[config.mk]
export PLATFORM = asap7
export DESIGN_NAME = dsm_target_sequencer
export DESIGN_NICKNAME = d
export VERILOG_FILES = /design/src/rtl/dsm_target_sequencer.sv
export SDC_FILE = /design/constraint.sdc
export NUM_CORES = 1
export LEC_CHECK = 0
export BUFFER_PORTS_ARGS = -buffer_cell BUFx4_ASAP7_75t_R
export CAP_MARGIN = 15
export CELL_PAD_IN_SITES_DETAIL_PLACEMENT = 0
export CELL_PAD_IN_SITES_GLOBAL_PLACEMENT = 1
export CORE_MARGIN = 1
export CORE_UTILIZATION = 50
export CORNER = BC
export CTS_CLUSTER_SIZE = 24
export DETAILED_ROUTE_END_ITERATION = 16
export PLACE_DENSITY_LB_ADDON = 0.1
export SYNTH_ARGS = -nofsm -noshare
export SYNTH_HDL_FRONTEND = slang
export SYNTH_SLANG_ARGS = --single-unit
[constraint.sdc]
# times in ps, capacitances in fF
create_clock -name clk -period 580 [get_ports clk]
set_input_delay 116 -clock clk [delete_from_list [all_inputs] [get_ports clk]]
set_output_delay 116 -clock clk [all_outputs]
set_load 10 [all_outputs]
[src/rtl/dsm_target_sequencer.sv]
// dsm_target_sequencer
// Owns the 32-bit target word feeding the MASH modulator. New goals arrive
// over a valid/ready handshake. The applied target slews toward the goal in
// clamped steps at a prescaled tick rate. After the goal is reached, the block
// waits out the modulator pipeline latency and pulses done.
// Optional build macro: DSM_SEQ_MUTE_EN adds a mute input. Mute forces the
// target to midscale and freezes the sequencer.
module dsm_target_sequencer #(
    parameter logic [31:0] INIT_TARGET = 32'h8000_0000,
    parameter int          SETTLE_CYC  = 4,
    parameter int          DIV_W       = 8
) (
    input  logic             clk,
    input  logic             rst_n,
`ifdef DSM_SEQ_MUTE_EN
    input  logic             mute,
`endif
    input  logic [31:0]      req_target,
    input  logic             req_valid,
    output logic             req_ready,
    input  logic [15:0]      step,
    input  logic [DIV_W-1:0] div,
    output logic [31:0]      target,
    output logic             busy,
    output logic             done
);

    localparam logic [1:0] ST_IDLE   = 2'd0;
    localparam logic [1:0] ST_RAMP   = 2'd1;
    localparam logic [1:0] ST_SETTLE = 2'd2;

    localparam int SET_W = (SETTLE_CYC > 1) ? $clog2(SETTLE_CYC) : 1;
    localparam logic [SET_W-1:0] SETTLE_LAST = SET_W'(SETTLE_CYC - 1);

    logic [1:0]       state_q,   state_d;
    logic [31:0]      target_q,  target_d;
    logic [31:0]      goal_q,    goal_d;
    logic [31:0]      step_q,    step_d;
    logic [DIV_W-1:0] div_q,     div_d;
    logic [DIV_W-1:0] presc_q,   presc_d;
    logic [SET_W-1:0] settle_q,  settle_d;
    logic             ready_q,   ready_d;
    logic             busy_q,    busy_d;
    logic             done_q,    done_d;

    logic             mute_s;
    logic [31:0]      dist_s;
    logic [31:0]      slew_s;

`ifdef DSM_SEQ_MUTE_EN
    assign mute_s = mute;
`else
    assign mute_s = 1'b0;
`endif

    // Next target one step toward the goal, clamped so it never overshoots or wraps.
    always_comb begin
        dist_s = 32'd0;
        slew_s = goal_q;
        if (goal_q >= target_q) begin
            dist_s = goal_q - target_q;
            if ((step_q == 32'd0) || (dist_s <= step_q)) begin
                slew_s = goal_q;
            end else begin
                slew_s = target_q + step_q;
            end
        end else begin
            dist_s = target_q - goal_q;
            if ((step_q == 32'd0) || (dist_s <= step_q)) begin
                slew_s = goal_q;
            end else begin
                slew_s = target_q - step_q;
            end
        end
    end

    // Sequencer state machine: handshake, ramp ticks, settle countdown.
    always_comb begin
        state_d  = state_q;
        target_d = target_q;
        goal_d   = goal_q;
        step_d   = step_q;
        div_d    = div_q;
        presc_d  = presc_q;
        settle_d = settle_q;
        ready_d  = ready_q;
        busy_d   = busy_q;
        done_d   = 1'b0;

        if (mute_s) begin
            // Everything holds except the target, which is parked at midscale.
            // Any in-progress settle restarts after release because the
            // target it was settling on has been disturbed.
            target_d = INIT_TARGET;
            ready_d  = 1'b0;
            settle_d = {SET_W{1'b0}};
        end else begin
            case (state_q)
                ST_IDLE: begin
                    if (req_valid && ready_q) begin
                        goal_d  = req_target;
                        step_d  = {16'd0, step};
                        div_d   = div;
                        presc_d = {DIV_W{1'b0}};
                        ready_d = 1'b0;
                        busy_d  = 1'b1;
                        if (req_target == target_q) begin
                            state_d  = ST_SETTLE;
                            settle_d = {SET_W{1'b0}};
                        end else begin
                            state_d  = ST_RAMP;
                        end
                    end else begin
                        ready_d = 1'b1;
                    end
                end
                ST_RAMP: begin
                    ready_d = 1'b0;
                    if (presc_q == div_q) begin
                        presc_d  = {DIV_W{1'b0}};
                        target_d = slew_s;
                        if (slew_s == goal_q) begin
                            state_d  = ST_SETTLE;
                            settle_d = {SET_W{1'b0}};
                        end else begin
                            state_d  = ST_RAMP;
                        end
                    end else begin
                        presc_d = presc_q + {{(DIV_W-1){1'b0}}, 1'b1};
                    end
                end
                ST_SETTLE: begin
                    if (settle_q == SETTLE_LAST) begin
                        state_d  = ST_IDLE;
                        settle_d = {SET_W{1'b0}};
                        done_d   = 1'b1;
                        busy_d   = 1'b0;
                        ready_d  = 1'b1;
                    end else begin
                        settle_d = settle_q + {{(SET_W-1){1'b0}}, 1'b1};
                        ready_d  = 1'b0;
                    end
                end
                default: begin
                    state_d  = ST_IDLE;
                    target_d = INIT_TARGET;
                    ready_d  = 1'b0;
                    busy_d   = 1'b0;
                end
            endcase
        end
    end

    // State and output registers with synchronous active-low reset.
    always_ff @(posedge clk) begin
        if (!rst_n) begin
            state_q  <= ST_IDLE;
            target_q <= INIT_TARGET;
            goal_q   <= 32'd0;
            step_q   <= 32'd0;
            div_q    <= {DIV_W{1'b0}};
            presc_q  <= {DIV_W{1'b0}};
            settle_q <= {SET_W{1'b0}};
            ready_q  <= 1'b0;
            busy_q   <= 1'b0;
            done_q   <= 1'b0;
        end else begin
            state_q  <= state_d;
            target_q <= target_d;
            goal_q   <= goal_d;
            step_q   <= step_d;
            div_q    <= div_d;
            presc_q  <= presc_d;
            settle_q <= settle_d;
            ready_q  <= ready_d;
            busy_q   <= busy_d;
            done_q   <= done_d;
        end
    end

    assign target    = target_q;
    assign req_ready = ready_q;
    assign busy      = busy_q;
    assign done      = done_q;

endmodule

## Word level (Yosys, flattened, before mapping)

Index checks and enable logic that the tools add are counted.

| cells by class | value |
|---|---|
| add/sub/neg operators | 6 |
| multipliers | 0 |
| divide/modulo/power cells | 0 |
| $lt $le $gt $ge | 3 |
| equal/unequal tests | 11 |
| shift operators | 0 |
| multiplexer cells | 26 |
| bitwise operators | 2 |
| reductions and logical operators | 15 |

Operators with widths:

| cell | number |
|---|---|
| $mux W32 | 4 |
| $eq A32 B32 Y1 | 2 |
| $le A32 B16 Y1 | 2 |
| $pmux W32 S2 | 1 |
| $sub A32 B32 Y32 | 2 |
| $add A32 B16 Y32 | 1 |
| $ge A32 B32 Y1 | 1 |
| $logic_not A32 Y1 | 1 |
| $sub A32 B16 Y32 | 1 |
| $mux W2 | 10 |
| $mux W8 | 2 |
| $pmux W8 S2 | 1 |
| $pmux W2 S3 | 2 |
| $ne A2 B2 Y1 const B | 5 |
| $add A8 B1 Y8 const B | 1 |
| $eq A8 B8 Y1 | 1 |
| $reduce_and A2 Y1 | 4 |
| $reduce_and A3 Y1 | 2 |
| $reduce_and A5 Y1 | 1 |
| $eq A2 B2 Y1 const B | 2 |
| $mux W1 | 4 |
| $pmux W1 S3 | 1 |
| $reduce_bool A3 Y1 | 1 |
| $add A2 B1 Y2 const B | 1 |
| other kinds (8) | 10 |

| word-level totals | value |
|---|---|
| register bits after elaboration | 103 |
| bits in latches | 0 |
| bits in writable memories | 0 |
| memory bits (read-only) | 0 |
| bits of input ports | 59 |
| output and inout port bits | 35 |
| word-level logic and storage cells | 73 |
| memories | 0 |

## Longest topological paths before layout

Gate-level depths: netlist of run 1.

| logic depth | value |
|---|---|
| word-level depth | 9 |
| depth in mapped cells | 22 |
| gate-level depth less buffers | 21 |

## Least setup slack after synthesis of run 1

No wires, ideal clock.

| timing | value |
|---|---|
| path type | register to register |
| start point | register target_q[1] (netlist: target[1]) |
| end point | register settle_q[1] |
| data arrival time | 562.4 ps |
| required time | 569.9 ps |
| path slack | 7.5 ps |
| cell stages (with the launch flop) | 22 |
| buffers on the path | 0 |
| period minus slack after synthesis | 572.5 ps |
| cells stage by stage | DFFHQNx1 > INVx1 > FAx1 > INVx1 > FAx1 > MAJx2 > MAJx2 > OA211x2 > OA21x2 > AO31x2 > OR3x1 > OR4x1 > OR3x1 > XNOR2x2 > INVx1 > OA21x2 > AO32x1 > OR5x1 > OR4x1 > OR3x1 > AND2x2 > OA211x2 |

| between the ends | value |
|---|---|
| longest elaborated chain between the ends | 8 |
| elaborated cells on any way between the ends | 17 |
| classes of those cells | add/sub (4); order compare (3); eq/ne (4); mux (3); reduce/logical (3) |

RTL lines:

| element | line | RTL |
|---|---|---|
| start, declared | 36 | `logic [31:0] target_q, target_d;` |
| start signal, assigned | 169 | `target_q <= target_d;` |
| $sub A32 B32 Y32, on equally long branches | 68, 61 |  |
| $le A32 B16 Y1, on equally long branches | 69, 62 |  |
| $logic_or A1 B1 Y1, on equally long branches | 69, 62 |  |
| $mux W32, on equally long branches | 69, 62 |  |
| $mux W32 | 60 | `if (goal_q >= target_q) begin` |
| $eq A32 B32 Y1 | 122 | `if (slew_s == goal_q) begin` |
| $ne A2 B2 Y1 (no line) | - |  |
| $reduce_and A5 Y1 (no line) (*) | - |  |
| end signal, assigned | 163 | `settle_q <= {SET_W{1'b0}};` |
| end signal, assigned | 174 | `settle_q <= settle_d;` |
| end, declared | 41 | `logic [SET_W-1:0] settle_q, settle_d;` |

Mark *: on every way between the ends. The rest lies on a longest branch, timed or not.
A chain may end at the register's enable or synchronous reset.

## Worst setup path after layout of run 1

| timing | value |
|---|---|
| start point | register target_q[0] (netlist: target[0]) |
| end point | register state_q[1] |

| between the ends | value |
|---|---|
| longest elaborated chain between the ends | 9 |
| elaborated cells on any way between the ends | 19 |
| classes of those cells | add/sub (4); order compare (3); eq/ne (2); mux (8); reduce/logical (2) |

RTL lines:

| element | line | RTL |
|---|---|---|
| $sub A32 B32 Y32, on equally long branches | 68, 61 |  |
| $le A32 B16 Y1, on equally long branches | 69, 62 |  |
| $logic_or A1 B1 Y1, on equally long branches | 69, 62 |  |
| $mux W32, on equally long branches | 69, 62 |  |
| $mux W32 | 60 |  |
| $eq A32 B32 Y1 | 122 |  |
| $mux W2 | 122 |  |
| $mux W2 | 119 | `if (presc_q == div_q) begin` |
| $pmux W2 S3 (*) | 98 | `case (state_q)` |
| end signal, assigned | 168 | `state_q <= state_d;` |
| end, declared | 35 | `logic [1:0] state_q, state_d;` |

Mark *: on every way between the ends. The rest lies on a longest branch, timed or not. The select of a mux whose other input is x is not followed.

==> results of run 1 <==
worst register-to-register path: stages, from the launching register on:
cell	delay [ps]
DFFHQNx1	51
NAND2x1	13
FAx1	32
INVx1	15
AO221x1	28
AO32x1	34
AND2x2	21
OR3x1	26
XOR2x2	30
XNOR2x2	28
OR4x1	26
OA21x2	17
AO22x2	28
BUFx6f	30
OA21x2	27
OR5x1	34
OR5x1	33
OR5x1	33
OR3x1	26
AOI21x1	9
OA21x2	17
routing by layer:
layer / routed length (um) / track usage (%)
M2: 2500 / 36.1
M3: 3350 / 32.6
M4: 776 / 4.10
M5: 180 / 3.04
M6: 0 / 0
M7: 4 / 0.0885
metrics by stage:
stage	area [um^2]	util, %
finish	226	53.6
global route	226	53.6
CTS	226	53.6
detailed placement	224	53.2
global placement	224	53.2
floorplan	212	-
cell usage after synthesis (14+ instances only):
library cell | count | area share, %
XNOR2x2 | 160 | 12
NAND2x1 | 152 | 6.3
AND2x2 | 143 | 5.9
OA211x2 | 111 | 6.1
BUFx2 | 107 | 3.7
INVx1 | 105 | 2.2
DFFHQNx1 | 103 | 14
OA21x2 | 81 | 3.9
AND3x1 | 73 | 3.0
AO21x1 | 64 | 2.6
NOR2x1 | 59 | 2.4
OR2x2 | 50 | 2.1
MAJx2 | 46 | 2.8
XOR2x2 | 43 | 3.2
AO221x1 | 41 | 2.8
OR3x1 | 41 | 1.7
AO32x1 | 40 | 2.2
AO22x1 | 36 | 2.2
AND4x1 | 35 | 1.7
OR4x1 | 34 | 1.6
OAI21x1 | 31 | 1.7
AOI21x1 | 30 | 1.6
OAI22x1 | 26 | 1.8
NOR3x1 | 21 | 1.6
OR5x1 | 16 | 0.88
AOI221x1 | 14 | 1.3
layout by cell type (no fill, tap or decap), types with 5 or more instances in the layout:
master	Yosys	final
XNOR2x2	160	160
NAND2x1	152	152
AND2x2	143	143
OA211x2	111	111
INVx1	105	105
DFFHQNx1	103	103
BUFx4	0	102
BUFx3	10	98
OA21x2	81	81
AND3x1	73	73
AO21x1	64	64
NOR2x1	59	59
OR2x2	50	50
MAJx2	46	46
XOR2x2	43	43
AO221x1	41	41
AO32x1	40	40
OR3x1	41	40
AO22x1	36	36
AND4x1	35	35
OR4x1	34	34
OAI21x1	31	31
AOI21x1	30	30
OAI22x1	26	26
NOR3x1	21	21
OR5x1	16	16
AOI221x1	14	14
AOI22x1	10	10
XNOR2x1	9	9
NAND3x1	9	9
OA22x2	8	8
AND5x1	6	6
AOI211x1	6	6
FAx1	6	6
INVx2	5	5
worst paths after layout:
path	endpoint	slack [ps]	cells after the start
max	state_q[1]$_SDFFE_PN0P_	14	20
max reg2reg	state_q[1]$_SDFFE_PN0P_	14	20
min reg2reg	busy$_SDFFE_PN0P_	47	2
min	busy$_SDFFE_PN0P_	47	2
cell type report:
cell class / instances / area (um^2) / area share, %
clock buffer: 11 / 1.15 / 0.509
clock inverter: 5 / 0.787 / 0.348
inverter: 114 / 5.19 / 2.29
multi-input combinational: 1430 / 166 / 73.5
sequential: 103 / 30.0 / 13.3
tap: 152 / 4.43 / 1.96
timing repair buffer: 194 / 18.5 / 8.17
kinds of logic after synthesis:
logic type / Yosys count / share of synthesized area [%]
flops: 103 / 14.1
buf+inv: 247 / 7.56
fa+ha+maj: 52 / 3.42
xor+xnor: 213 / 16.2
simple gates: 647 / 28.6
compound gates: 518 / 30.1
registers in the layout, indices dropped and copies added (netlist names):
register   cells
done           1
div_q          8
busy           1
req_ready      1
step_q        16
settle_q       2
goal_q        32
presc_q        8
state_q        2
target        32
==> results.md, run 1 <==
- IO Pins: 94
- Min Tclk post-route: about 570 ps
- Height of the chip: about 23 um
- Required time of the critical path: 626 ps
- Hold_buf cts: 0
- Post-route ant nets: 0
- Vias/cell: 9.12
- Vias in the first global route: 15,700
- # nets final: between 1,500 and 2,000
- Finished Layout Cells: approximately 2,000
- Status: finished clean
- Postcts setup bufs: 0
- First-pass DRT Iterations: 4
- Family with the most delay on the worst path: simple AND/OR/NAND/NOR gates
- Placed Cells: 1,993
- Clock transition at path regs: 27 ps
- Largest net degree at the start of global routing: 91
- Crit path buf inv count: 2
- Die Span X: between 20 and 25 um
- Port bufs: just over 90
- Rel. slew slack: 18.3%
- Layout cell share with drive strength beyond 1: 47.9%
- Post-synthesis cell count: 1,780
- Final setup viols: 0
- Num CTS Buffers: 9
- Final count of hold timing violations: 0
- Ys Warns: 1
- H-tree lvl count: 3
- DR iter-0 viols: 432
- Fill count: ~2,400
- Post-synthesis sequential area ratio: approximately 14%
- Std cell rows: 76
- Mapped Nets: 1,845
- Worst setup margin: 14.2 ps
- Global-route wire length before repair: 9720 um
- Place WS: about 24 ps
- Initial core utilization: 50.3%
- Vias: approximately 18,000
- CTS tree: done
- Die footprint: a little over 500 um^2
- Gr ovfl total: 0
- Slew Viols, Final: 0
- Worst hold path class: flop to flop
- Unrepaired setup endpoints after global routing: no
- Synth unique cells: 53
- #FFs+latches synth: 103
- Period utilization: about 98%
- Clock Sinks: 103
- Post-route DRC: 0
- Hold Slack: between 40 and 50 ps
- Ant. Diodes: 0
- Syn Area/Cell: 0.119 um^2
- Crit Path Category: flop to flop
- Worst path cell trace: NAND2x1 -> FAx1 -> INVx1 -> AO221x1 -> AO32x1 -> AND2x2 -> OR3x1 -> XOR2x2 -> XNOR2x2 -> OR4x1 -> OA21x2 -> AO22x2 -> BUFx6f -> OA21x2 -> OR5x1 -> OR5x1 -> OR5x1 -> OR3x1 -> AOI21x1 -> OA21x2
- CTS resizes: 0
- Bufs on Longest Clock Path: 2
- Setup TNS: 0 ps
- Cell Area, Synth: 212 um^2
- Wirelength per Cell: 3.39 um
- Total core area: 422 um^2
- Crit path from: target[0]$_SDFFE_PN0P_
- Min-delay src: busy$_SDFFE_PN0P_
- Worst Tran Pin Value: 261 ps
- Worst setup EP type: flop
- Max_cap viols: 0
- Reg2reg start: target[0]$_SDFFE_PN0P_
- Worst Path Max Fanout: 23
- Maximum single-stage delay on the critical path: between 50 and 60 ps
- Root Buffer: BUFx4
- Synth Flop Type: DFFHQNx1
- CP Launch Type: flop
- Placer Congestion: about 0.67
- Detailed Place HPWL: 5510 um
- Skew final: 7.69 ps
- Final WL: just under 7000 um
- Async SR Flop Fraction: 0%
- Critical path's slowest cell: DFFHQNx1
- Layout area overhead: 6.62%
- Peak Freq: around 1800 MHz
- Clock Latency Late Sink: 57 ps
- Critical path data arrival time: 612 ps
- All-Layer GR Usage: 15.7%
Power of run 1 is left out: the tool's default activity adds up to more than one toggle a clock period on the data nets, which glitch-free logic cannot reach.
==> run 2, diff against run 1 <==
- ABC_AREA: not set -> 1
- CORE_UTILIZATION: 50 -> 49
- RECOVER_POWER: not set -> 100
==> results.md, run 2 <==
- Status: finished clean
- Layout area overhead: 4.60%
- Worst R2R End: settle_q[1]$_SDFFE_PN0P_
- Crit path from: target[0]$_SDFFE_PN0P_
- Syn Area/Cell: 0.106 um^2 (-11%)
- IO Pins: 94 (unchanged)
- Slew Viols, Final: 0 (unchanged)
- Most frequent cells in the layout: NAND2x1, NOR2x1, AOI21x1, INVx1, OAI21x1
- Ant. Diodes: 0 (unchanged)
- Synth area leaders: NAND2x1, AOI21x1, DFFHQNx1
- Most Frequent Cell on Critical Path: NAND2x1
- #FFs+latches synth: 103 (unchanged)
- Final WL: 7990 um (+17%)
- Placer Congestion: 0.640 (-4.6%)
- Cell accounting for the most synthesized area: NAND2x1
- Critical path's slowest cell: DFFHQNx1
- Port bufs: 93 (unchanged)
- Vias in the first global route: 20,200 (+28%)
- Post-route DRC: 0 (unchanged)
- Ys Warns: 1 (unchanged)
- Bufs on Longest Clock Path: 2 (unchanged)
- Initial core utilization: 49.3% (-0.95 points)
- Die Span X: 25.9 um (+14%)
- Commonest non-fill, non-tap cell in the layout: NAND2x1
- Final setup viols: 0 (unchanged)
- Skew final: 6.15 ps (-1.54 ps)
- Synth cell count leaders: NAND2x1, NOR2x1, AOI21x1
- Min Tclk post-route: 558 ps (-7.36 ps)
- CTS tree: done
- Clock transition at path regs: 18 ps (-9 ps)
- Critical path data arrival time: 592 ps (-20 ps)
- Worst-case reg-to-reg path depth: 30 (+50%)
- H-tree lvl count: 3 (unchanged)
- Post-route ant nets: 0 (unchanged)
- Post-synth top area share: 13.8% (-0.39 points)
- Setup TNS: 0 ps (unchanged)
- Period utilization: 96.3% (-1.3 points)
- Worst setup EP type: flop
- Post-synthesis sequential area ratio: 10.8% (-3.4 points)
- Die footprint: 669 um^2 (+31%)
- Top-count cell post-synth: NAND2x1
- Rel. slew slack: 0.00859% (-18 points)
- Detailed Place HPWL: 6750 um (+22%)
- Total core area: 566 um^2 (+34%)
- Max_cap viols: 0 (unchanged)
- Root Buffer: BUFx8
- All-Layer GR Usage: 14.2% (-1.4 points)
- Hold_buf cts: 0 (unchanged)
- Unrepaired setup endpoints after global routing: no
- DR iter-0 viols: 293 (-32%)
- Required time of the critical path: 614 ps (-12 ps)
- Reg-to-reg slack, setup: 22 ps (+7 ps)
- Maximum single-stage delay on the critical path: 53 ps (+2 ps)
- # nets final: 2,757 (+44%)
- Vias: 22,500 (+23%)
- Synth Flop Type: DFFHQNx1
- Cell Area, Synth: 279 um^2 (+32%)
- Wirelength per Cell: 2.78 um (-18%)
- Peak Freq: 1790 MHz (+1.3%)
- Vias/cell: 7.83 (-14%)
- Num CTS Buffers: 9 (unchanged)
- Std cell rows: 88 (+16%)
- Crit Path Category: flop to flop
- Final count of hold timing violations: 0 (unchanged)
- Gr ovfl total: 0 (unchanged)
- Mapped Nets: 2,695 (+46%)
- Global-route wire length before repair: 11,700 um (+20%)
- Worst Setup EP: settle_q[1]$_SDFFE_PN0P_
- CP Launch Type: flop
- Height of the chip: 25.9 um (+14%)
- Clock Latency Late Sink: 49 ps (-8 ps)
- First-pass DRT Iterations: 4 (unchanged)
- Synth unique cells: 40 (-25%)
- Post-synthesis cell count: 2,630 (+48%)
- Clock Sinks: 103 (unchanged)
- Largest net degree at the start of global routing: 95 (+4.4%)
- Worst hold path class: flop to flop
- Reg2reg start: target[0]$_SDFFE_PN0P_
- Async SR Flop Fraction: 0% (unchanged)
- Worst Path Max Fanout: 7 (-70%)
- Worst Tran Pin Value: 320 ps (+58.5 ps)
- Layout cell share with drive strength beyond 1: 27.1% (-21 points)
## run 2: cell count changes in the layout (fill, tap and decap cells not counted), moves of 41 or more
cell	previous run	this run
NAND2x1	152	440
AOI21x1	30	309
NOR2x1	59	329
INVx1	105	287
OAI21x1	31	201
XNOR2x2	160	22
XOR2x2	43	161
OA211x2	111	12
OA21x2	81	142
AO21x1	64	123
OR2x2	50	7
MAJx2	46	5
## run 2: area by class of cell
type	instances	area, um^2
inverter	322	14.7
tap	176	5.13
clock buffer	12	2.36
fill	3275	274
timing repair buffer	186	17.7
multi-input combinational	2070	222
sequential	103	30.0
clock inverter	4	0.496
## run 2: worst min path at each step
stage                                  from                 to  slack [ps]  cells past startpoint
after floorplan           busy$_SDFFE_PN0P_  busy$_SDFFE_PN0P_          44                      2
after global placement    busy$_SDFFE_PN0P_  busy$_SDFFE_PN0P_          46                      2
after detailed placement  busy$_SDFFE_PN0P_  busy$_SDFFE_PN0P_          47                      2
after CTS                 busy$_SDFFE_PN0P_  busy$_SDFFE_PN0P_          47                      2
after global routing      busy$_SDFFE_PN0P_  busy$_SDFFE_PN0P_          48                      2
final                     busy$_SDFFE_PN0P_  busy$_SDFFE_PN0P_          48                      2
## run 2: layer usage
layer / global-route usage, % / up-vias / share of wire, % / wire length, um
M7: 0 / - / 0 / 0
M6: 0 / 0 / 0 / 0
M5: 2.41 / 0 / 2.0 / 157
M4: 3.41 / 130 / 10 / 824
M3: 28.1 / 1220 / 47 / 3780
M2: 35.1 / 12500 / 40 / 3230
M1: - / 8591 / - / -
## run 2: worst max-delay path, delay by kind of cell (launching register included)
kind / cells / cell delay (ps)
buf+inv: 6 / 110
simple gates: 15 / 211
compound gates: 8 / 120
fa+ha+maj: 1 / 36
flops: 1 / 53
## run 2: cells by family after synthesis
logic type	after synthesis	share of synthesized area, %
fa+ha+maj	11	0.674
flops	103	10.8
compound gates	801	31.7
buf+inv	457	9.82
xor+xnor	184	10.6
simple gates	1074	36.5
## run 2: repair_timing
| item | in CTS | in global routing |
|---|---|---|
| setup buffers | 0 | 2 |
| endpoints found under the hold margin | 0 | 0 |
| gates resized for setup | 0 | 1 |
| endpoints found under the setup margin | 0 | 1 |
## run 2: through the flow
| stage | setup slack (ps) | hold WS (ps) | cells | util [%] | area, um^2 |
|---|---|---|---|---|---|
| finish | 21.5 | 47.6 | 2873 | 51.6 | 292 |
| CTS | 23.5 | 47.2 | 2871 | 51.8 | 293 |
| global route | 1.56 | 48.0 | 2873 | 51.6 | 292 |
| floorplan | 49.9 | 44.2 | 2630 | - | 279 |
| detailed placement | 31.2 | 47.0 | 2855 | 51.2 | 290 |
| global placement | 33.7 | 45.9 | 2855 | 51.2 | 290 |
Power of run 2 is left out for the same reason.
==> run 3, diff against run 2 <==
- ABC_AREA: 1 -> not set
- CORE_UTILIZATION: 49 -> 50
- PLACE_DENSITY_LB_ADDON: 0.1 -> 0.2
==> results.md, run 3 (synthesis gave the netlist of run 1 again) <==
- Status: finished, violations left
- Failing checks: capacitance limit, slew limit
- Most Frequent Cell on Critical Path: OR5x1
- Max_cap viols: 1 (+1)
- Crit Path Category: flop to flop
- Postcts setup bufs: 0 (unchanged)
- Vias in the first global route: 15,700 (-22%)
- Height of the chip: 22.6 um (-13%)
- Family with the most delay on the worst path: simple AND/OR/NAND/NOR gates
- Vias/cell: 9.15 (+17%)
- Clock Sinks: 103 (unchanged)
- Maximum single-stage delay on the critical path: 58 ps (+5 ps)
- Unrepaired setup endpoints after global routing: no
- Vias: 18,400 (-18%)
- Min Tclk post-route: 561 ps (+2.57 ps)
- DR iter-0 viols: 387 (+32%)
- Wirelength per Cell: 3.30 um (+19%)
- Worst R2R End: state_q[1]$_SDFFE_PN0P_
- Post-route ant nets: 0 (unchanged)
- Initial core utilization: 50.3% (+0.95 points)
- Port bufs: 93 (unchanged)
- Critical path's slowest cell: DFFHQNx1
- Setup TNS: 0 ps (unchanged)
- CTS resizes: 0 (unchanged)
- Largest net degree at the start of global routing: 91 (-4.2%)
- IO Pins: 94 (unchanged)
- Commonest non-fill, non-tap cell in the layout: XNOR2x2
- H-tree lvl count: 3 (unchanged)
- Hold_buf cts: 0 (unchanged)
- Ant. Diodes: 0 (unchanged)
- Min-delay src: busy$_SDFFE_PN0P_
- Hold EP: busy$_SDFFE_PN0P_
- Die Span X: 22.6 um (-13%)
- Root Buffer: BUFx4
- Rel. slew slack: -93.1% (-93 points)
- Worst setup EP type: flop
- Total core area: 422 um^2 (-25%)
- Required time of the critical path: 626 ps (+12 ps)
- Skew final: 5.71 ps (-0.444 ps)
- Global-route wire length before repair: 9430 um (-19%)
- Std cell rows: 76 (-14%)
- CTS tree: done
- Worst Tran Pin Value: 618 ps (+298 ps)
- Final WL: 6620 um (-17%)
- Final count of hold timing violations: 0 (unchanged)
- # nets final: 1,917 (-30%)
- Die footprint: 511 um^2 (-24%)
- All-Layer GR Usage: 15.2% (+0.92 points)
- Gr ovfl total: 0 (unchanged)
- Peak Freq: 1780 MHz (-0.46%)
- Layout cell share with drive strength beyond 1: 47.6% (+21 points)
- Worst-case reg-to-reg path depth: 19 (-37%)
- Crit path buf inv count: 2 (-4)
- Placer Congestion: 0.692 (+8.1%)
- First-pass DRT Iterations: 4 (unchanged)
- Slew Viols, Final: 88 (+88)
- Period utilization: 96.7% (+0.44 points)
- Reg2reg start: goal_q[1]$_SDFFE_PN0P_
- Bufs on Longest Clock Path: 2 (unchanged)
- Layout area overhead: 6.26%
- Hold depth: 2 (unchanged)
- Critical path data arrival time: 607 ps (+15 ps)
- Most frequent cells in the layout: XNOR2x2, NAND2x1, AND2x2, OA211x2, INVx1
- Clock transition at path regs: 23 ps (+6 ps)
- Detailed Place HPWL: 5380 um (-20%)
- Worst path cell trace: FAx1 -> INVx1 -> AO221x1 -> AO32x1 -> AND2x2 -> OR3x1 -> XOR2x2 -> XNOR2x2 -> OR4x1 -> OA21x2 -> AO22x2 -> BUFx6f -> AND4x1 -> OR5x1 -> OR5x1 -> OR5x1 -> OR3x1 -> AOI21x1 -> OA21x2
- Final setup viols: 0 (unchanged)
- Post-route DRC: 0 (unchanged)
- CP Launch Type: flop
- Clock Latency Late Sink: 56 ps (+7 ps)
- Worst Path Max Fanout: 23 (+16)
- Fill count: 2,302 (-30%)
- Num CTS Buffers: 9 (unchanged)
- Reg-to-reg slack, setup: 19 ps (-3 ps)
- Worst hold path class: flop to flop
[run 3: cell types whose count changed in the layout (fill, tap and decap cells not counted), sizes merged, moves of 61 or more]
cell | previous run | this run
NAND2 | 457 | 152
NOR2 | 350 | 59
AOI21 | 309 | 30
INV | 326 | 117
OAI21 | 201 | 31
XNOR2 | 22 | 169
XOR2 | 162 | 44
OA211 | 12 | 111
OA21 | 142 | 81
[run 3: worst max path at each step]
| stage | start | end | slack (ps) | cells past startpoint |
|---|---|---|---|---|
| floorplan | target[1]$_SDFFE_PN0P_ | settle_q[1]$_SDFFE_PN0P_ | 7 | 21 |
| global placement | goal_q[1]$_SDFFE_PN0P_ | settle_q[1]$_SDFFE_PN0P_ | 27 | 19 |
| detailed placement | target[0]$_SDFFE_PN0P_ | settle_q[1]$_SDFFE_PN0P_ | 27 | 21 |
| CTS | goal_q[1]$_SDFFE_PN0P_ | settle_q[1]$_SDFFE_PN0P_ | 31 | 19 |
| global route | target[0]$_SDFFE_PN0P_ | settle_q[1]$_SDFFE_PN0P_ | 11 | 21 |
| finish | goal_q[1]$_SDFFE_PN0P_ | state_q[1]$_SDFFE_PN0P_ | 19 | 19 |
[run 3: worst reg2reg max path: stages (launching register included)]
cell      delay, ps
DFFHQNx1         58
FAx1             41
INVx1            14
AO221x1          30
AO32x1           35
AND2x2           21
OR3x1            25
XOR2x2           30
XNOR2x2          28
OR4x1            26
OA21x2           17
AO22x2           28
BUFx6f           27
AND4x1           24
OR5x1            31
OR5x1            32
OR5x1            32
OR3x1            26
AOI21x1          10
OA21x2           17
[run 3: metrics by stage]
stage / hold WS, ps / instances / instance area, um^2 / utilization, % / setup WS, ps
4_1_cts: 47.3 / 2008 / 227 / 53.7 / 30.8
3_3_place_gp: 45.7 / 1993 / 225 / 53.2 / 27.5
6_report: 47.5 / 2008 / 226 / 53.4 / 19.0
2_1_floorplan: 44.2 / 1780 / 212 / - / 7.47
5_1_grt: 49.4 / 2008 / 226 / 53.4 / 11.5
3_5_place_dp: 45.8 / 1993 / 225 / 53.2 / 26.5
[run 3: cell type report]
cell class | count | area, um^2 | share of cell area, %
multi-input combinational | 1430 | 166 | 73.7
tap | 152 | 4.43 | 1.96
clock inverter | 4 | 0.642 | 0.284
sequential | 103 | 30.0 | 13.3
timing repair buffer | 194 | 17.7 | 7.85
clock buffer | 11 | 1.43 | 0.633
inverter | 114 | 5.12 | 2.27
[run 3: metal layers]
metal	wire [um]	part of all wire (%)	track usage, %
M3	3160	48	30.4
M2	2430	37	35.3
M4	816	12	4.32
M7	0	0	0
M5	197	3.0	3.54
M6	10	0.15	0.0978
Power of run 3 is left out for the same reason.
